[config.mk]
export PLATFORM = ihp-sg13g2
export DESIGN_NAME = multi_alarm_ctrl
export DESIGN_NICKNAME = d
export VERILOG_FILES = /design/src/rtl/multi_alarm_ctrl.sv
export SDC_FILE = /design/constraint.sdc
export NUM_CORES = 1
export LEC_CHECK = 0
export BUFFER_PORTS_ARGS = -buffer_cell sg13g2_buf_4
export CORE_ASPECT_RATIO = 0.5
export CORE_UTILIZATION = 30
export CTS_CLUSTER_SIZE = 5
export DETAILED_ROUTE_END_ITERATION = 10
export GPL_TIMING_DRIVEN = 0
export PLACE_DENSITY = 0.44
export SYNTH_ARGS = -nofsm -noshare
export SYNTH_HDL_FRONTEND = slang
export SYNTH_SLANG_ARGS = --single-unit
[constraint.sdc]
create_clock -name CP -period 2.2 [get_ports CP]
set_clock_uncertainty 0.2 [all_clocks]
set_input_delay 0.22 -clock CP [delete_from_list [all_inputs] [get_ports CP]]
set_output_delay 0.22 -clock CP [all_outputs]
set_load 0.03 [all_outputs]
[src/rtl/multi_alarm_ctrl.sv]
// N-slot BCD alarm controller: in-place HH:MM editing, per-slot enable, ring timeout and snooze.
// Optional hourly chime is compiled in when BELL_CHIME_EN is defined.
module multi_alarm_ctrl #(
  parameter int NUM_ALARMS  = 4,
  parameter int RING_SECS   = 60,
  parameter int SNOOZE_MINS = 5,
  parameter int CHIME_SECS  = 2,
  localparam int IDX_W = (NUM_ALARMS > 1) ? $clog2(NUM_ALARMS) : 1
) (
  input  logic                  CP,
  input  logic                  CR,
  input  logic                  EN,
  input  logic                  SecTick,
  input  logic [3:0]            CurHouh,
  input  logic [3:0]            CurHoul,
  input  logic [3:0]            CurMinh,
  input  logic [3:0]            CurMinl,
  input  logic [3:0]            CurSech,
  input  logic [3:0]            CurSecl,
  input  logic                  SetBellMode,
  input  logic [IDX_W-1:0]      SelAlarm,
  input  logic                  SetHourKey,
  input  logic                  SetMinuteKey,
  input  logic                  ToggleKey,
  input  logic                  SnoozeKey,
  input  logic                  StopKey,
  output logic [3:0]            SelHouh,
  output logic [3:0]            SelHoul,
  output logic [3:0]            SelMinh,
  output logic [3:0]            SelMinl,
  output logic [NUM_ALARMS-1:0] AlarmEnVec,
  output logic                  Bell,
  output logic [IDX_W-1:0]      RingIdx,
  output logic                  Snoozing,
  output logic                  Chime
);

  if (NUM_ALARMS < 1 || NUM_ALARMS > 16 || RING_SECS < 1 || RING_SECS > 255 ||
      SNOOZE_MINS < 1 || SNOOZE_MINS > 99 || CHIME_SECS < 1 || CHIME_SECS > 255) begin : gBadParams
    $error("multi_alarm_ctrl: parameter out of range");
  end

  typedef enum logic [1:0] {IDLE, RING, SNOOZE} state_e;

  localparam logic [7:0]  RingLast   = 8'(RING_SECS - 1);
  localparam logic [13:0] SnoozeLoad = 14'(SNOOZE_MINS * 60);

  state_e                  state_q, state_d;
  logic [IDX_W-1:0]        ringIdx_q, ringIdx_d;
  logic [7:0]              ringCnt_q, ringCnt_d;
  logic [13:0]             snoozeCnt_q, snoozeCnt_d;
  logic                    bell_q, bell_d;
  logic                    snoozing_q, snoozing_d;
  logic [NUM_ALARMS-1:0]   enVec_q, enVec_d;
  logic [3:0]              hh_q [NUM_ALARMS];
  logic [3:0]              hl_q [NUM_ALARMS];
  logic [3:0]              mh_q [NUM_ALARMS];
  logic [3:0]              ml_q [NUM_ALARMS];
  logic [3:0]              hh_d [NUM_ALARMS];
  logic [3:0]              hl_d [NUM_ALARMS];
  logic [3:0]              mh_d [NUM_ALARMS];
  logic [3:0]              ml_d [NUM_ALARMS];

  logic [NUM_ALARMS-1:0]   matchVec;
  logic [NUM_ALARMS-1:0]   selHit;
  logic                    matchAny;
  logic [IDX_W-1:0]        winner;
  logic                    killActive;

  function automatic logic [7:0] incMin(input logic [3:0] tens, input logic [3:0] ones);
    logic [7:0] r;
    if (ones == 4'd9) r = (tens == 4'd5) ? 8'h00 : {tens + 4'd1, 4'd0};
    else              r = {tens, ones + 4'd1};
    return r;
  endfunction

  function automatic logic [7:0] incHour(input logic [3:0] tens, input logic [3:0] ones);
    logic [7:0] r;
    if (tens == 4'd2 && ones == 4'd3) r = 8'h00;
    else if (ones == 4'd9)            r = {tens + 4'd1, 4'd0};
    else                              r = {tens, ones + 4'd1};
    return r;
  endfunction

  // Slot match at the top of a minute; lowest-numbered matching slot wins.
  always_comb begin
    matchAny = 1'b0;
    matchVec = '0;
    selHit   = '0;
    winner   = '0;
    for (int i = 0; i < NUM_ALARMS; i++) begin
      matchVec[i] = enVec_q[i] && SecTick && CurSech == 4'd0 && CurSecl == 4'd0 &&
                    hh_q[i] == CurHouh && hl_q[i] == CurHoul &&
                    mh_q[i] == CurMinh && ml_q[i] == CurMinl;
      selHit[i]   = (SelAlarm == IDX_W'(i));
    end
    for (int i = NUM_ALARMS - 1; i >= 0; i--) begin
      if (matchVec[i]) winner = IDX_W'(i);
    end
    matchAny = EN && !SetBellMode && (|matchVec);
  end

  always_comb begin
    SelHouh = '0;
    SelHoul = '0;
    SelMinh = '0;
    SelMinl = '0;
    for (int i = 0; i < NUM_ALARMS; i++) begin
      if (selHit[i]) begin
        SelHouh = hh_q[i];
        SelHoul = hl_q[i];
        SelMinh = mh_q[i];
        SelMinl = ml_q[i];
      end
    end
  end

  // An out-of-range SelAlarm hits no slot, so its keys fall through untouched.
  always_comb begin
    hh_d       = hh_q;
    hl_d       = hl_q;
    mh_d       = mh_q;
    ml_d       = ml_q;
    enVec_d    = enVec_q;
    killActive = 1'b0;
    if (EN) begin
      for (int i = 0; i < NUM_ALARMS; i++) begin
        if (selHit[i]) begin
          if (SetBellMode && SetHourKey)   {hh_d[i], hl_d[i]} = incHour(hh_q[i], hl_q[i]);
          if (SetBellMode && SetMinuteKey) {mh_d[i], ml_d[i]} = incMin(mh_q[i], ml_q[i]);
          if (ToggleKey) begin
            enVec_d[i] = ~enVec_q[i];
            if (enVec_q[i] && state_q != IDLE && ringIdx_q == IDX_W'(i)) killActive = 1'b1;
          end
        end
      end
    end
  end

  always_comb begin
    state_d     = state_q;
    ringIdx_d   = ringIdx_q;
    ringCnt_d   = ringCnt_q;
    snoozeCnt_d = snoozeCnt_q;
    if (EN) begin
      if (SetBellMode || killActive) begin
        state_d = IDLE;
      end else begin
        case (state_q)
          IDLE: begin
            if (matchAny) begin
              state_d   = RING;
              ringIdx_d = winner;
              ringCnt_d = '0;
            end
          end
          RING: begin
            if (StopKey) begin
              state_d = IDLE;
            end else if (SnoozeKey) begin
              state_d     = SNOOZE;
              snoozeCnt_d = SnoozeLoad;
            end else if (SecTick) begin
              if (ringCnt_q == RingLast) begin
                state_d   = IDLE;
                ringCnt_d = '0;
              end else begin
                ringCnt_d = ringCnt_q + 8'd1;
              end
            end
          end
          SNOOZE: begin
            if (StopKey) begin
              state_d = IDLE;
            end else if (matchAny) begin
              state_d   = RING;
              ringIdx_d = winner;
              ringCnt_d = '0;
            end else if (SecTick) begin
              if (snoozeCnt_q <= 14'd1) begin
                state_d     = RING;
                ringCnt_d   = '0;
                snoozeCnt_d = '0;
              end else begin
                snoozeCnt_d = snoozeCnt_q - 14'd1;
              end
            end
          end
          default: state_d = IDLE;
        endcase
      end
    end
    bell_d     = (state_d == RING);
    snoozing_d = (state_d == SNOOZE);
  end

  always_ff @(posedge CP or posedge CR) begin
    if (CR) begin
      state_q     <= IDLE;
      ringIdx_q   <= '0;
      ringCnt_q   <= '0;
      snoozeCnt_q <= '0;
      bell_q      <= 1'b0;
      snoozing_q  <= 1'b0;
      enVec_q     <= '0;
      for (int i = 0; i < NUM_ALARMS; i++) begin
        hh_q[i] <= '0;
        hl_q[i] <= '0;
        mh_q[i] <= '0;
        ml_q[i] <= '0;
      end
    end else begin
      state_q     <= state_d;
      ringIdx_q   <= ringIdx_d;
      ringCnt_q   <= ringCnt_d;
      snoozeCnt_q <= snoozeCnt_d;
      bell_q      <= bell_d;
      snoozing_q  <= snoozing_d;
      enVec_q     <= enVec_d;
      hh_q        <= hh_d;
      hl_q        <= hl_d;
      mh_q        <= mh_d;
      ml_q        <= ml_d;
    end
  end

`ifdef BELL_CHIME_EN
  logic       chime_q, chime_d;
  logic [7:0] chimeCnt_q, chimeCnt_d;
  logic       topOfHour;

  assign topOfHour = CurMinh == 4'd0 && CurMinl == 4'd0 && CurSech == 4'd0 && CurSecl == 4'd0;

  // Any alarm activity kills the chime; it only starts from a quiet IDLE.
  always_comb begin
    chime_d    = chime_q;
    chimeCnt_d = chimeCnt_q;
    if (EN) begin
      if (state_d != IDLE) begin
        chime_d    = 1'b0;
        chimeCnt_d = '0;
      end else if (state_q == IDLE && !SetBellMode && SecTick && topOfHour) begin
        chime_d    = 1'b1;
        chimeCnt_d = 8'(CHIME_SECS);
      end else if (chime_q && SecTick) begin
        if (chimeCnt_q <= 8'd1) begin
          chime_d    = 1'b0;
          chimeCnt_d = '0;
        end else begin
          chimeCnt_d = chimeCnt_q - 8'd1;
        end
      end
    end
  end

  always_ff @(posedge CP or posedge CR) begin
    if (CR) begin
      chime_q    <= 1'b0;
      chimeCnt_q <= '0;
    end else begin
      chime_q    <= chime_d;
      chimeCnt_q <= chimeCnt_d;
    end
  end

  assign Chime = chime_q;
`else
  assign Chime = 1'b0;
`endif

  assign AlarmEnVec = enVec_q;
  assign Bell       = bell_q;
  assign RingIdx    = ringIdx_q;
  assign Snoozing   = snoozing_q;

endmodule

==> metrics.txt, run 1 <==
Req. time, crit path roughly 2100 ps; slowest stage delay, CP roughly 180 ps; Final Cycle Share 0.923; post-synthesis mux area share 0.0649; #FFs+latches synth 96; slew at the pin with the worst max-slew slack around 480 ps; Pins Over Slew Limit 0; start point of the worst hold path SetBellMode; synthesized area per cell roughly 16 um^2; number of global-route vias before repair about 6000; Data arrival, critical path between 1500 and 2000 ps; number of diodes 0; Final Hold Slack roughly 57 ps; Via density approximately 6.4; launch point of the worst reg-to-reg path hl_q[1]; end point of the most critical hold path hl_q[12]; cell with the largest stage delay on the worst path sg13g2_dfrbpq_1; CP Class register to register; Post-Synthesis Cell Area between 10000 and 15000 um^2; max-fanout violation count 1; fraction of final layout cells with drive strength greater than 1 0.173; first-pass GRT wire length ~43 mm; largest net degree at the start of global routing 17; Min Clock Period, post-route between 2000 and 2500 ps; most frequent standard cell in the layout excluding fill and tap cells sg13g2_dfrbpq_1; worst-case clock buffer depth 2; router iterations before antenna repair 5; worst reg2reg setup slack 170 ps; die height around 180 um; Final nets 928; number of levels the H-tree was split into 4; source-to-sink clock delay at the later pin of the worst-skew pair around 220 ps; class of the tightest hold or removal check primary input to register; gr ovfl total 0; Final Wtd Congestion 0.457; clock buffer count from CTS 17; number of instances resized during post-cts repair 0; Synthesis Warnings 1; synthesized-area fraction occupied by xor and xnor cells 0.109; Root Driver sg13g2_buf_16; proportion of synthesized chip area in sequential cells 0.377; clock tree from TritonCTS built; hold path cells 3; half-perimeter wire length after placement about 22 mm; number of sinks driven by the clock tree 96; DR vias between 5000 and 6000; leading cell types in the layout, fill and taps excluded sg13g2_dfrbpq_1 (96), sg13g2_xnor2_1 (82), sg13g2_o21ai_1 (76), sg13g2_buf_4 (70), sg13g2_nand2_1 (52); result of the run finished, violations left; number of well-tap cells placed 0; violated checks fanout limit; top-level port count just over 60; Site Rows 37; Clk pin slew, worst setup/hold paths 30 ps; input/output buffers 55; Post-Syn Nets between 800 and 900; complex-gate fraction of the synthesized area 0.108; Synth Instances around 790; average wire per standard cell between 30 and 40 um; type of destination of the critical path register; Post-Route Setup TNS 0 ps; total routed wirelength roughly 28 mm; leakage power of the design between 1500 and 2000 nW; ys flop type sg13g2_dfrbpq_1; power density over cell area 419 nW/um^2; endpoint of the lowest-slack register-to-register path snoozeCnt_q[1]; Final Instance Area ~14000 um^2; unrepaired setup endpoints after global routing false; dominant combinational cell family by area after synthesis simple AND/OR/NAND/NOR gates; number of setup violations in the final report 0; antenna violations before repair 0; CP Launch Type register; fraction of the mapped netlist area in simple logic gates 0.236; largest vdd supply drop 6460 uV; count of final hold-check violations 0; maximum fanout count along the critical path 8; total power draw roughly 0.006 W; DRC errors left 0; die outline area around 58000 um^2; 1st-iter DRT viols roughly 290; starting density of the core 0.310; slew margin rel. 0.808; width of the chip roughly 320 um; highest clock rate around 500 MHz; max-cap violations 0; placed cell area between 10000 and 15000 um^2; critical-path cell list buf_8 -> buf_1 -> xnor2_1 -> nand4_1 -> nor4_2 -> a22oi_1 -> buf_4 -> and3_1 -> buf_4 -> buf_16 -> buf_1 -> nand3_1 -> nand4_1; GRT Total Usage 0.0649; signed area change from the synthesized netlist to the final layout 14.8%; Final ANT Viol Nets 0; worst reg2reg path depth 13; Std-Cell Core Area just over 40000 um^2; number of distinct library cell variants in the gate-level netlist after synthesis 38
## state kept, by name (all words and copies together) (netlist names)
signal	flops
hh_q	16
ringCnt_q	8
hl_q	16
state_q	2
Bell	1
ml_q	16
mh_q	16
snoozeCnt_q	14
RingIdx	2
AlarmEnVec	4
Snoozing	1
## what timing repair did
action / in CTS / in global routing
setup endpoints to repair: 0 / 7
endpoints found under the hold margin: 5 / 0
hold buffers: 2 / 0
setup buffers: 0 / 3
## power by group
group | switching [W] | internal (W) | total (W)
Combinational | 0.000751 | 0.000697 | 0.00145
Sequential | 0.000168 | 0.00271 | 0.00287
Clock | 0.000562 | 0.00111 | 0.00168
Total | 0.00148 | 0.00452 | 0.00600
## logic make-up after synthesis
family                 count (synthesis)
AO/OA/AOI/OAI                        138
XOR/XNOR                              94
buffers and inverters                121
flip-flops                            96
multiplexers                          27
other                                  1
AND/OR/NAND/NOR                      308
## cell usage after synthesis (all sizes together) (2+ instances only)
| cell type | count | area share |
|---|---|---|
| nand2b | 18 | 0.013 |
| nand4 | 34 | 0.030 |
| nand3 | 44 | 0.032 |
| nand2 | 54 | 0.032 |
| mux2 | 11 | 0.016 |
| a21o | 16 | 0.017 |
| o21ai | 76 | 0.055 |
| and2 | 16 | 0.012 |
| nor2b | 18 | 0.014 |
| or4 | 2 | 0.0023 |
| nor3 | 26 | 0.021 |
| or2 | 7 | 0.0051 |
| dfrbpq | 96 | 0.38 |
| xnor2 | 82 | 0.095 |
| nor4 | 27 | 0.033 |
| a22oi | 13 | 0.011 |
| buf | 74 | 0.084 |
| a21oi | 33 | 0.024 |
| nand3b | 5 | 0.0051 |
| or3 | 4 | 0.0041 |
| nor2 | 49 | 0.029 |
| mux4 | 16 | 0.049 |
| and3 | 4 | 0.0041 |
| xor2 | 12 | 0.014 |
| inv | 47 | 0.021 |
## per-stage QoR
step,instances,util,setup slack (ps)
floorplan,785,-,666
global placement,840,0.330,146
detailed placement,868,0.335,103
CTS,887,0.355,106
global route,890,0.356,36.8
finish,890,0.356,170
## area by class of cell
cell class / instances / area, um^2
inverter: 47 / 259
clock buffer: 17 / 771
multi-input combinational: 567 / 6460
fill: 2609 / 26000
timing repair buffer: 88 / 1070
buffer: 74 / 1050
tie: 1 / 7.26
sequential: 96 / 4700
## worst max-delay path by stage
stage / start / end / slack [ps] / cells past startpoint
floorplan: mh_q[14] / snoozeCnt_q[2] / 670 / 10
global placement: CR / hl_q[14] / 150 / 2
detailed placement: CurSecl[1] / snoozeCnt_q[1] / 100 / 12
CTS: hl_q[1] / snoozeCnt_q[1] / 110 / 12
global route: hl_q[1] / snoozeCnt_q[1] / 40 / 13
finish: hl_q[1] / snoozeCnt_q[1] / 170 / 13
## critical path: cells and delay by family, from the launching register on
kind,cells,cell delay (ps)
simple gates,5,600
buf+inv,6,660
compound gates,1,100
flops,1,180
xor+xnor,1,160
## layer usage
layer	track usage	vias to the layer above	wire [um]
Metal5	0	-	20
Metal4	0	2	634
Metal3	0.105	108	12200
Metal2	0.161	2559	14900
Metal1	-	2991	-
(Power assumes the default switching activity.)
==> inputs of run 2 (changes only) <==
--- a/config.mk
+++ b/config.mk
@@ -7,11 +7,11 @@
 export LEC_CHECK = 0
 export BUFFER_PORTS_ARGS = -buffer_cell sg13g2_buf_4
 export CORE_ASPECT_RATIO = 0.5
-export CORE_UTILIZATION = 30
+export CORE_UTILIZATION = 55
 export CTS_CLUSTER_SIZE = 5
 export DETAILED_ROUTE_END_ITERATION = 10
 export GPL_TIMING_DRIVEN = 0
-export PLACE_DENSITY = 0.44
+export PLACE_DENSITY = 0.75
 export SYNTH_ARGS = -nofsm -noshare
 export SYNTH_HDL_FRONTEND = slang
 export SYNTH_SLANG_ARGS = --single-unit
==> metrics.txt, run 2 (same netlist as run 1, synthesis figures left out) <==
result of the run finished, violations left; violated checks fanout limit; CP Launch Type primary input; top-level port count 61; Final nets a little over 900; max-fanout violation count 1; total power draw 0.00595 W; Min Clock Period, post-route ~2100 ps; Site Rows 27; Clk pin slew, worst setup/hold paths approximately 30 ps; half-perimeter wire length after placement 19.7 mm; DR vias roughly 5900; final design utilization 0.663; most frequent standard cell in the layout excluding fill and tap cells sg13g2_dfrbpq_1; clock buffer count from CTS 17; router iterations before antenna repair 5; count of final hold-check violations 0; Root Driver sg13g2_buf_8; number of sinks driven by the clock tree 96; GRT Total Usage 0.0968; post-layout instance count excluding filler cells 896; number of global-route vias before repair between 5000 and 6000; DRC errors left 0; filler cell count 1038; number of levels the H-tree was split into 4; maximum fanout count along the critical path 8; Final Hold Slack 17.4 ps; first-pass GRT wire length 39.4 mm; width of the chip between 200 and 250 um; die outline area ~35000 um^2; total routed wirelength approximately 25 mm; gr ovfl total 0; leading cell types in the layout, fill and taps excluded sg13g2_dfrbpq_1 (96), sg13g2_xnor2_1 (82), sg13g2_o21ai_1 (76), sg13g2_buf_4 (69), sg13g2_nand2_1 (52); number of well-tap cells placed 0; average wire per standard cell 27.9 um; number of setup violations in the final report 0; die height approximately 140 um; input/output buffers 55; signed area change from the synthesized netlist to the final layout 15.3%; power density over cell area between 400 and 500 nW/um^2; Via density between 6 and 7; Data arrival, critical path 1710 ps; largest net degree at the start of global routing 17; CP Class primary input to output pin; slew at the pin with the worst max-slew slack 434 ps; Post-Route Setup TNS 0 ps; total instance count after detailed placement ~870; Final Cycle Share 0.970; Std-Cell Core Area around 22000 um^2; Final ANT Viol Nets 0; 1st-iter DRT viols between 500 and 600; clock tree from TritonCTS built; largest vdd supply drop around 4700 uV; highest clock rate ~470 MHz; Pins Over Slew Limit 0; fraction of final layout cells with drive strength greater than 1 0.173; type of destination of the critical path output pin; class of the tightest hold or removal check primary input to register; Req. time, crit path between 1500 and 2000 ps; Final Wtd Congestion a little under 0.5; number of diodes 0; starting density of the core 0.575; leakage power of the design ~570 nW; source-to-sink clock delay at the later pin of the worst-skew pair 300 ps; slew margin rel. 0.827; unrepaired setup endpoints after global routing false; worst-case clock buffer depth 2; max-cap violations 0; antenna violations before repair 0
-- run 2: changes by cell type in the layout (fill, tap and decap cells not counted), sizes merged --
cell / delta
dlygate4sd3: +5
buf: +1
-- run 2: path summary, 6_finish.rpt --
| check | start | endpoint | slack (ps) | cells after the start |
|---|---|---|---|---|
| min | SetMinuteKey | ml_q[4] | 20 | 4 |
| max reg2reg | hl_q[9] | snoozeCnt_q[2] | 130 | 13 |
| min reg2reg | snoozeCnt_q[13] | snoozeCnt_q[13] | 70 | 2 |
| max | SelAlarm[0] | SelHoul[0] | 70 | 7 |
| max in group asynchronous | CR | RingIdx[0] | 950 | 6 |
| min in group asynchronous | CR | mh_q[1] | 100 | 3 |
-- run 2: repair_timing --
action | in CTS | in global routing
endpoints found under the hold margin | 8 | 0
gates resized for setup | 0 | 2
endpoints found under the setup margin | 0 | 4
hold buffers | 7 | 0
setup buffers | 0 | 3
-- run 2: routing by layer --
metal   vias up  routed length [um]  share of wire  GRT usage
Metal1     3006                   -              -          -
Metal2     2687               12600           0.51      0.242
Metal3      226               10900           0.44      0.150
Metal4       18                1230          0.049    0.00410
Metal5        -                 191         0.0076    0.00197
-- run 2: power breakdown --
part / internal, W / total, W / switching (W)
Combinational: 0.000703 / 0.00145 / 0.000749
Sequential: 0.00270 / 0.00287 / 0.000166
Clock: 0.00109 / 0.00162 / 0.000537
Total: 0.00449 / 0.00595 / 0.00145
-- run 2: worst max-delay path, stage by stage --
cell                  delay [ps]
sg13g2_dlygate4sd3_1         360
sg13g2_buf_4                 100
sg13g2_buf_1                 170
sg13g2_buf_1                 130
sg13g2_buf_1                 290
sg13g2_mux4_1                340
sg13g2_buf_4                 110
-- run 2: final cells by class --
class / instances / area (um^2) / area share
multi-input cells: 567 / 6460 / 0.449
flip-flops and latches: 96 / 4700 / 0.327
repair buffers: 94 / 1160 / 0.0803
plain buffers: 74 / 1050 / 0.0728
clock buffers: 17 / 749 / 0.0521
inverters: 47 / 259 / 0.0180
tie cells: 1 / 7.26 / 0.000505
-- run 2: per-stage QoR --
stage	area [um^2]	worst slack, ps
4_1_cts	14400	82.0
3_5_place_dp	13500	106
2_1_floorplan	12500	666
3_3_place_gp	13300	222
6_report	14400	65.1
5_1_grt	14400	1.81
==> inputs of run 3 (changes only) <==
--- a/config.mk
+++ b/config.mk
@@ -7,10 +7,12 @@
 export LEC_CHECK = 0
 export BUFFER_PORTS_ARGS = -buffer_cell sg13g2_buf_4
 export CORE_ASPECT_RATIO = 0.5
+export CORE_MARGIN = 20
 export CORE_UTILIZATION = 55
 export CTS_CLUSTER_SIZE = 5
 export DETAILED_ROUTE_END_ITERATION = 10
 export GPL_TIMING_DRIVEN = 0
+export HOLD_SLACK_MARGIN = 0.1
 export PLACE_DENSITY = 0.75
 export SYNTH_ARGS = -nofsm -noshare
 export SYNTH_HDL_FRONTEND = slang
==> metrics.txt, run 3 (same netlist as run 1, synthesis figures left out) <==
leading cell types in the layout, fill and taps excluded sg13g2_dfrbpq_1 (96), sg13g2_xnor2_1 (82), sg13g2_o21ai_1 (76), sg13g2_buf_4 (68), sg13g2_buf_1 (55); Final ANT Viol Nets 0; slew margin rel. 0.828; average wire per standard cell about 28 um; Data arrival, critical path roughly 2100 ps; GRT Total Usage 0.0901; Req. time, crit path around 2200 ps; DRC errors left 0; gr ovfl total 0; most prevalent standard cell on the critical path sg13g2_dlygate4sd3_1; number of diodes 0; die outline area 37100 um^2; CP Launch Type primary input; source-to-sink clock delay at the later pin of the worst-skew pair roughly 300 ps; input/output buffers 55; combined buffer and inverter count along the critical path 3; Final Wtd Congestion around 0.57; max-fanout violation count 1; type of destination of the critical path register; DR vias around 5900; number of setup violations in the final report 0; max-cap violations 0; Final Cycle Share 0.952; clock tree from TritonCTS built; Worst path top cell family by delay buffers and inverters; Root Driver sg13g2_buf_8; top-level port count between 60 and 70; antenna violations before repair 0; Pins Over Slew Limit 0; router iterations before antenna repair 4; class of the tightest hold or removal check register to register; cell with the largest stage delay on the worst path sg13g2_dlygate4sd3_1; power density over cell area slightly above 400 nW/um^2; unrepaired setup endpoints after global routing false; CP Class primary input to register; number of levels the H-tree was split into 4; number of well-tap cells placed 0; result of the run finished, violations left; highest clock rate about 480 MHz; most frequent standard cell in the layout excluding fill and tap cells sg13g2_dfrbpq_1; slowest stage delay, CP roughly 440 ps; number of global-route vias before repair ~5700; clock buffer count from CTS 17; Site Rows 27; worst-case clock buffer depth 2; Post-Route Setup TNS 0 ps; Min Clock Period, post-route 2090 ps; 1st-iter DRT viols 322; largest vdd supply drop roughly 8300 uV; violated checks fanout limit; starting density of the core 0.575; Clk pin slew, worst setup/hold paths ~30 ps; number of sinks driven by the clock tree 96; leakage power of the design 561 nW; die height approximately 150 um; fraction of final layout cells with drive strength greater than 1 0.170; Std-Cell Core Area around 22000 um^2; count of final hold-check violations 0; largest net degree at the start of global routing 17; first-pass GRT wire length approximately 39 mm; Via density around 6.5; slew at the pin with the worst max-slew slack ~430 ps; minimum setup slack in the final design approximately 110 ps; width of the chip about 250 um; maximum fanout count along the critical path 7; signed area change from the synthesized netlist to the final layout 16.2%; Setup Slack @ Placement between 100 and 150 ps; Final nets 944; total routed wirelength between 20 and 30 mm; half-perimeter wire length after placement 19.8 mm; critical-path cell list dlygate4sd3_1 -> buf_2 -> nand2_1 -> dlygate4sd3_1 -> nor3_2 -> nand2_2 -> nor4_2 -> and2_1 -> nand3_1 -> xnor2_1
-- run 3: cell count changes in the layout (fill, tap and decap cells not counted), sizes merged --
cell	delta
buf	+5
dlygate4sd3	+5
-- run 3: cell type report --
| class | count | area [um^2] |
|---|---|---|
| Fill cell | 1022 | 7210 |
| Multi-Input combinational cell | 567 | 6460 |
| Sequential cell | 96 | 4700 |
| Timing Repair Buffer | 104 | 1270 |
| Buffer | 74 | 1050 |
| Clock buffer | 17 | 749 |
| Inverter | 47 | 259 |
| Tie cell | 1 | 7.26 |
-- run 3: path summary, 6_finish.rpt --
check                           cells after the start             end         from  slack [ps]
worst max-delay path                               10         mh_q[7]  SetBellMode         110
worst min-delay path                                1        mh_q[12]     mh_q[12]         120
worst max register to register                     12  snoozeCnt_q[1]      hl_q[9]         120
worst min register to register                      1        mh_q[12]     mh_q[12]         120
max in group asynchronous                           6        mh_q[11]           CR        1010
min in group asynchronous                           4  snoozeCnt_q[8]           CR         220
-- run 3: routing by layer --
| layer | share of wire | wire length [um] | global-route usage |
|---|---|---|---|
| Metal2 | 0.51 | 12900 | 0.226 |
| Metal3 | 0.43 | 11000 | 0.142 |
| Metal4 | 0.051 | 1300 | 0.00227 |
| Metal5 | 0.0030 | 76 | 0 |
-- run 3: per-stage QoR --
| step | total power [W] | hold WS, ps | cell area [um^2] | std cells | utilization |
|---|---|---|---|---|---|
| floorplan | 0.00387 | 44.4 | 12500 | 785 | - |
| global placement | 0.00427 | 72.6 | 13300 | 840 | 0.612 |
| detailed placement | 0.00432 | 70.6 | 13500 | 869 | 0.622 |
| CTS | 0.00596 | 102 | 14400 | 898 | 0.665 |
| global route | 0.00615 | 122 | 14500 | 906 | 0.668 |
| finish | 0.00594 | 116 | 14500 | 906 | 0.668 |
-- run 3: worst register-to-register path, delay by kind of cell, from the launching register on --
family	cells	stage delay, ps
compound gates	1	220
xor+xnor	1	160
buf+inv	5	570
flops	1	170
simple gates	5	630
-- run 3: timing repair --
action                                 4_1_cts  5_1_grt
endpoints found under the hold margin       15        0
gates resized for setup                      0        2
setup buffers                                0        8
hold buffers                                12        0
setup endpoints to repair                    0        8
-- run 3: power by group --
part	internal (W)	total [W]	switching (W)
sequential	0.00270	0.00287	0.000166
clock	0.00109	0.00161	0.000527
combinational	0.000707	0.00146	0.000751
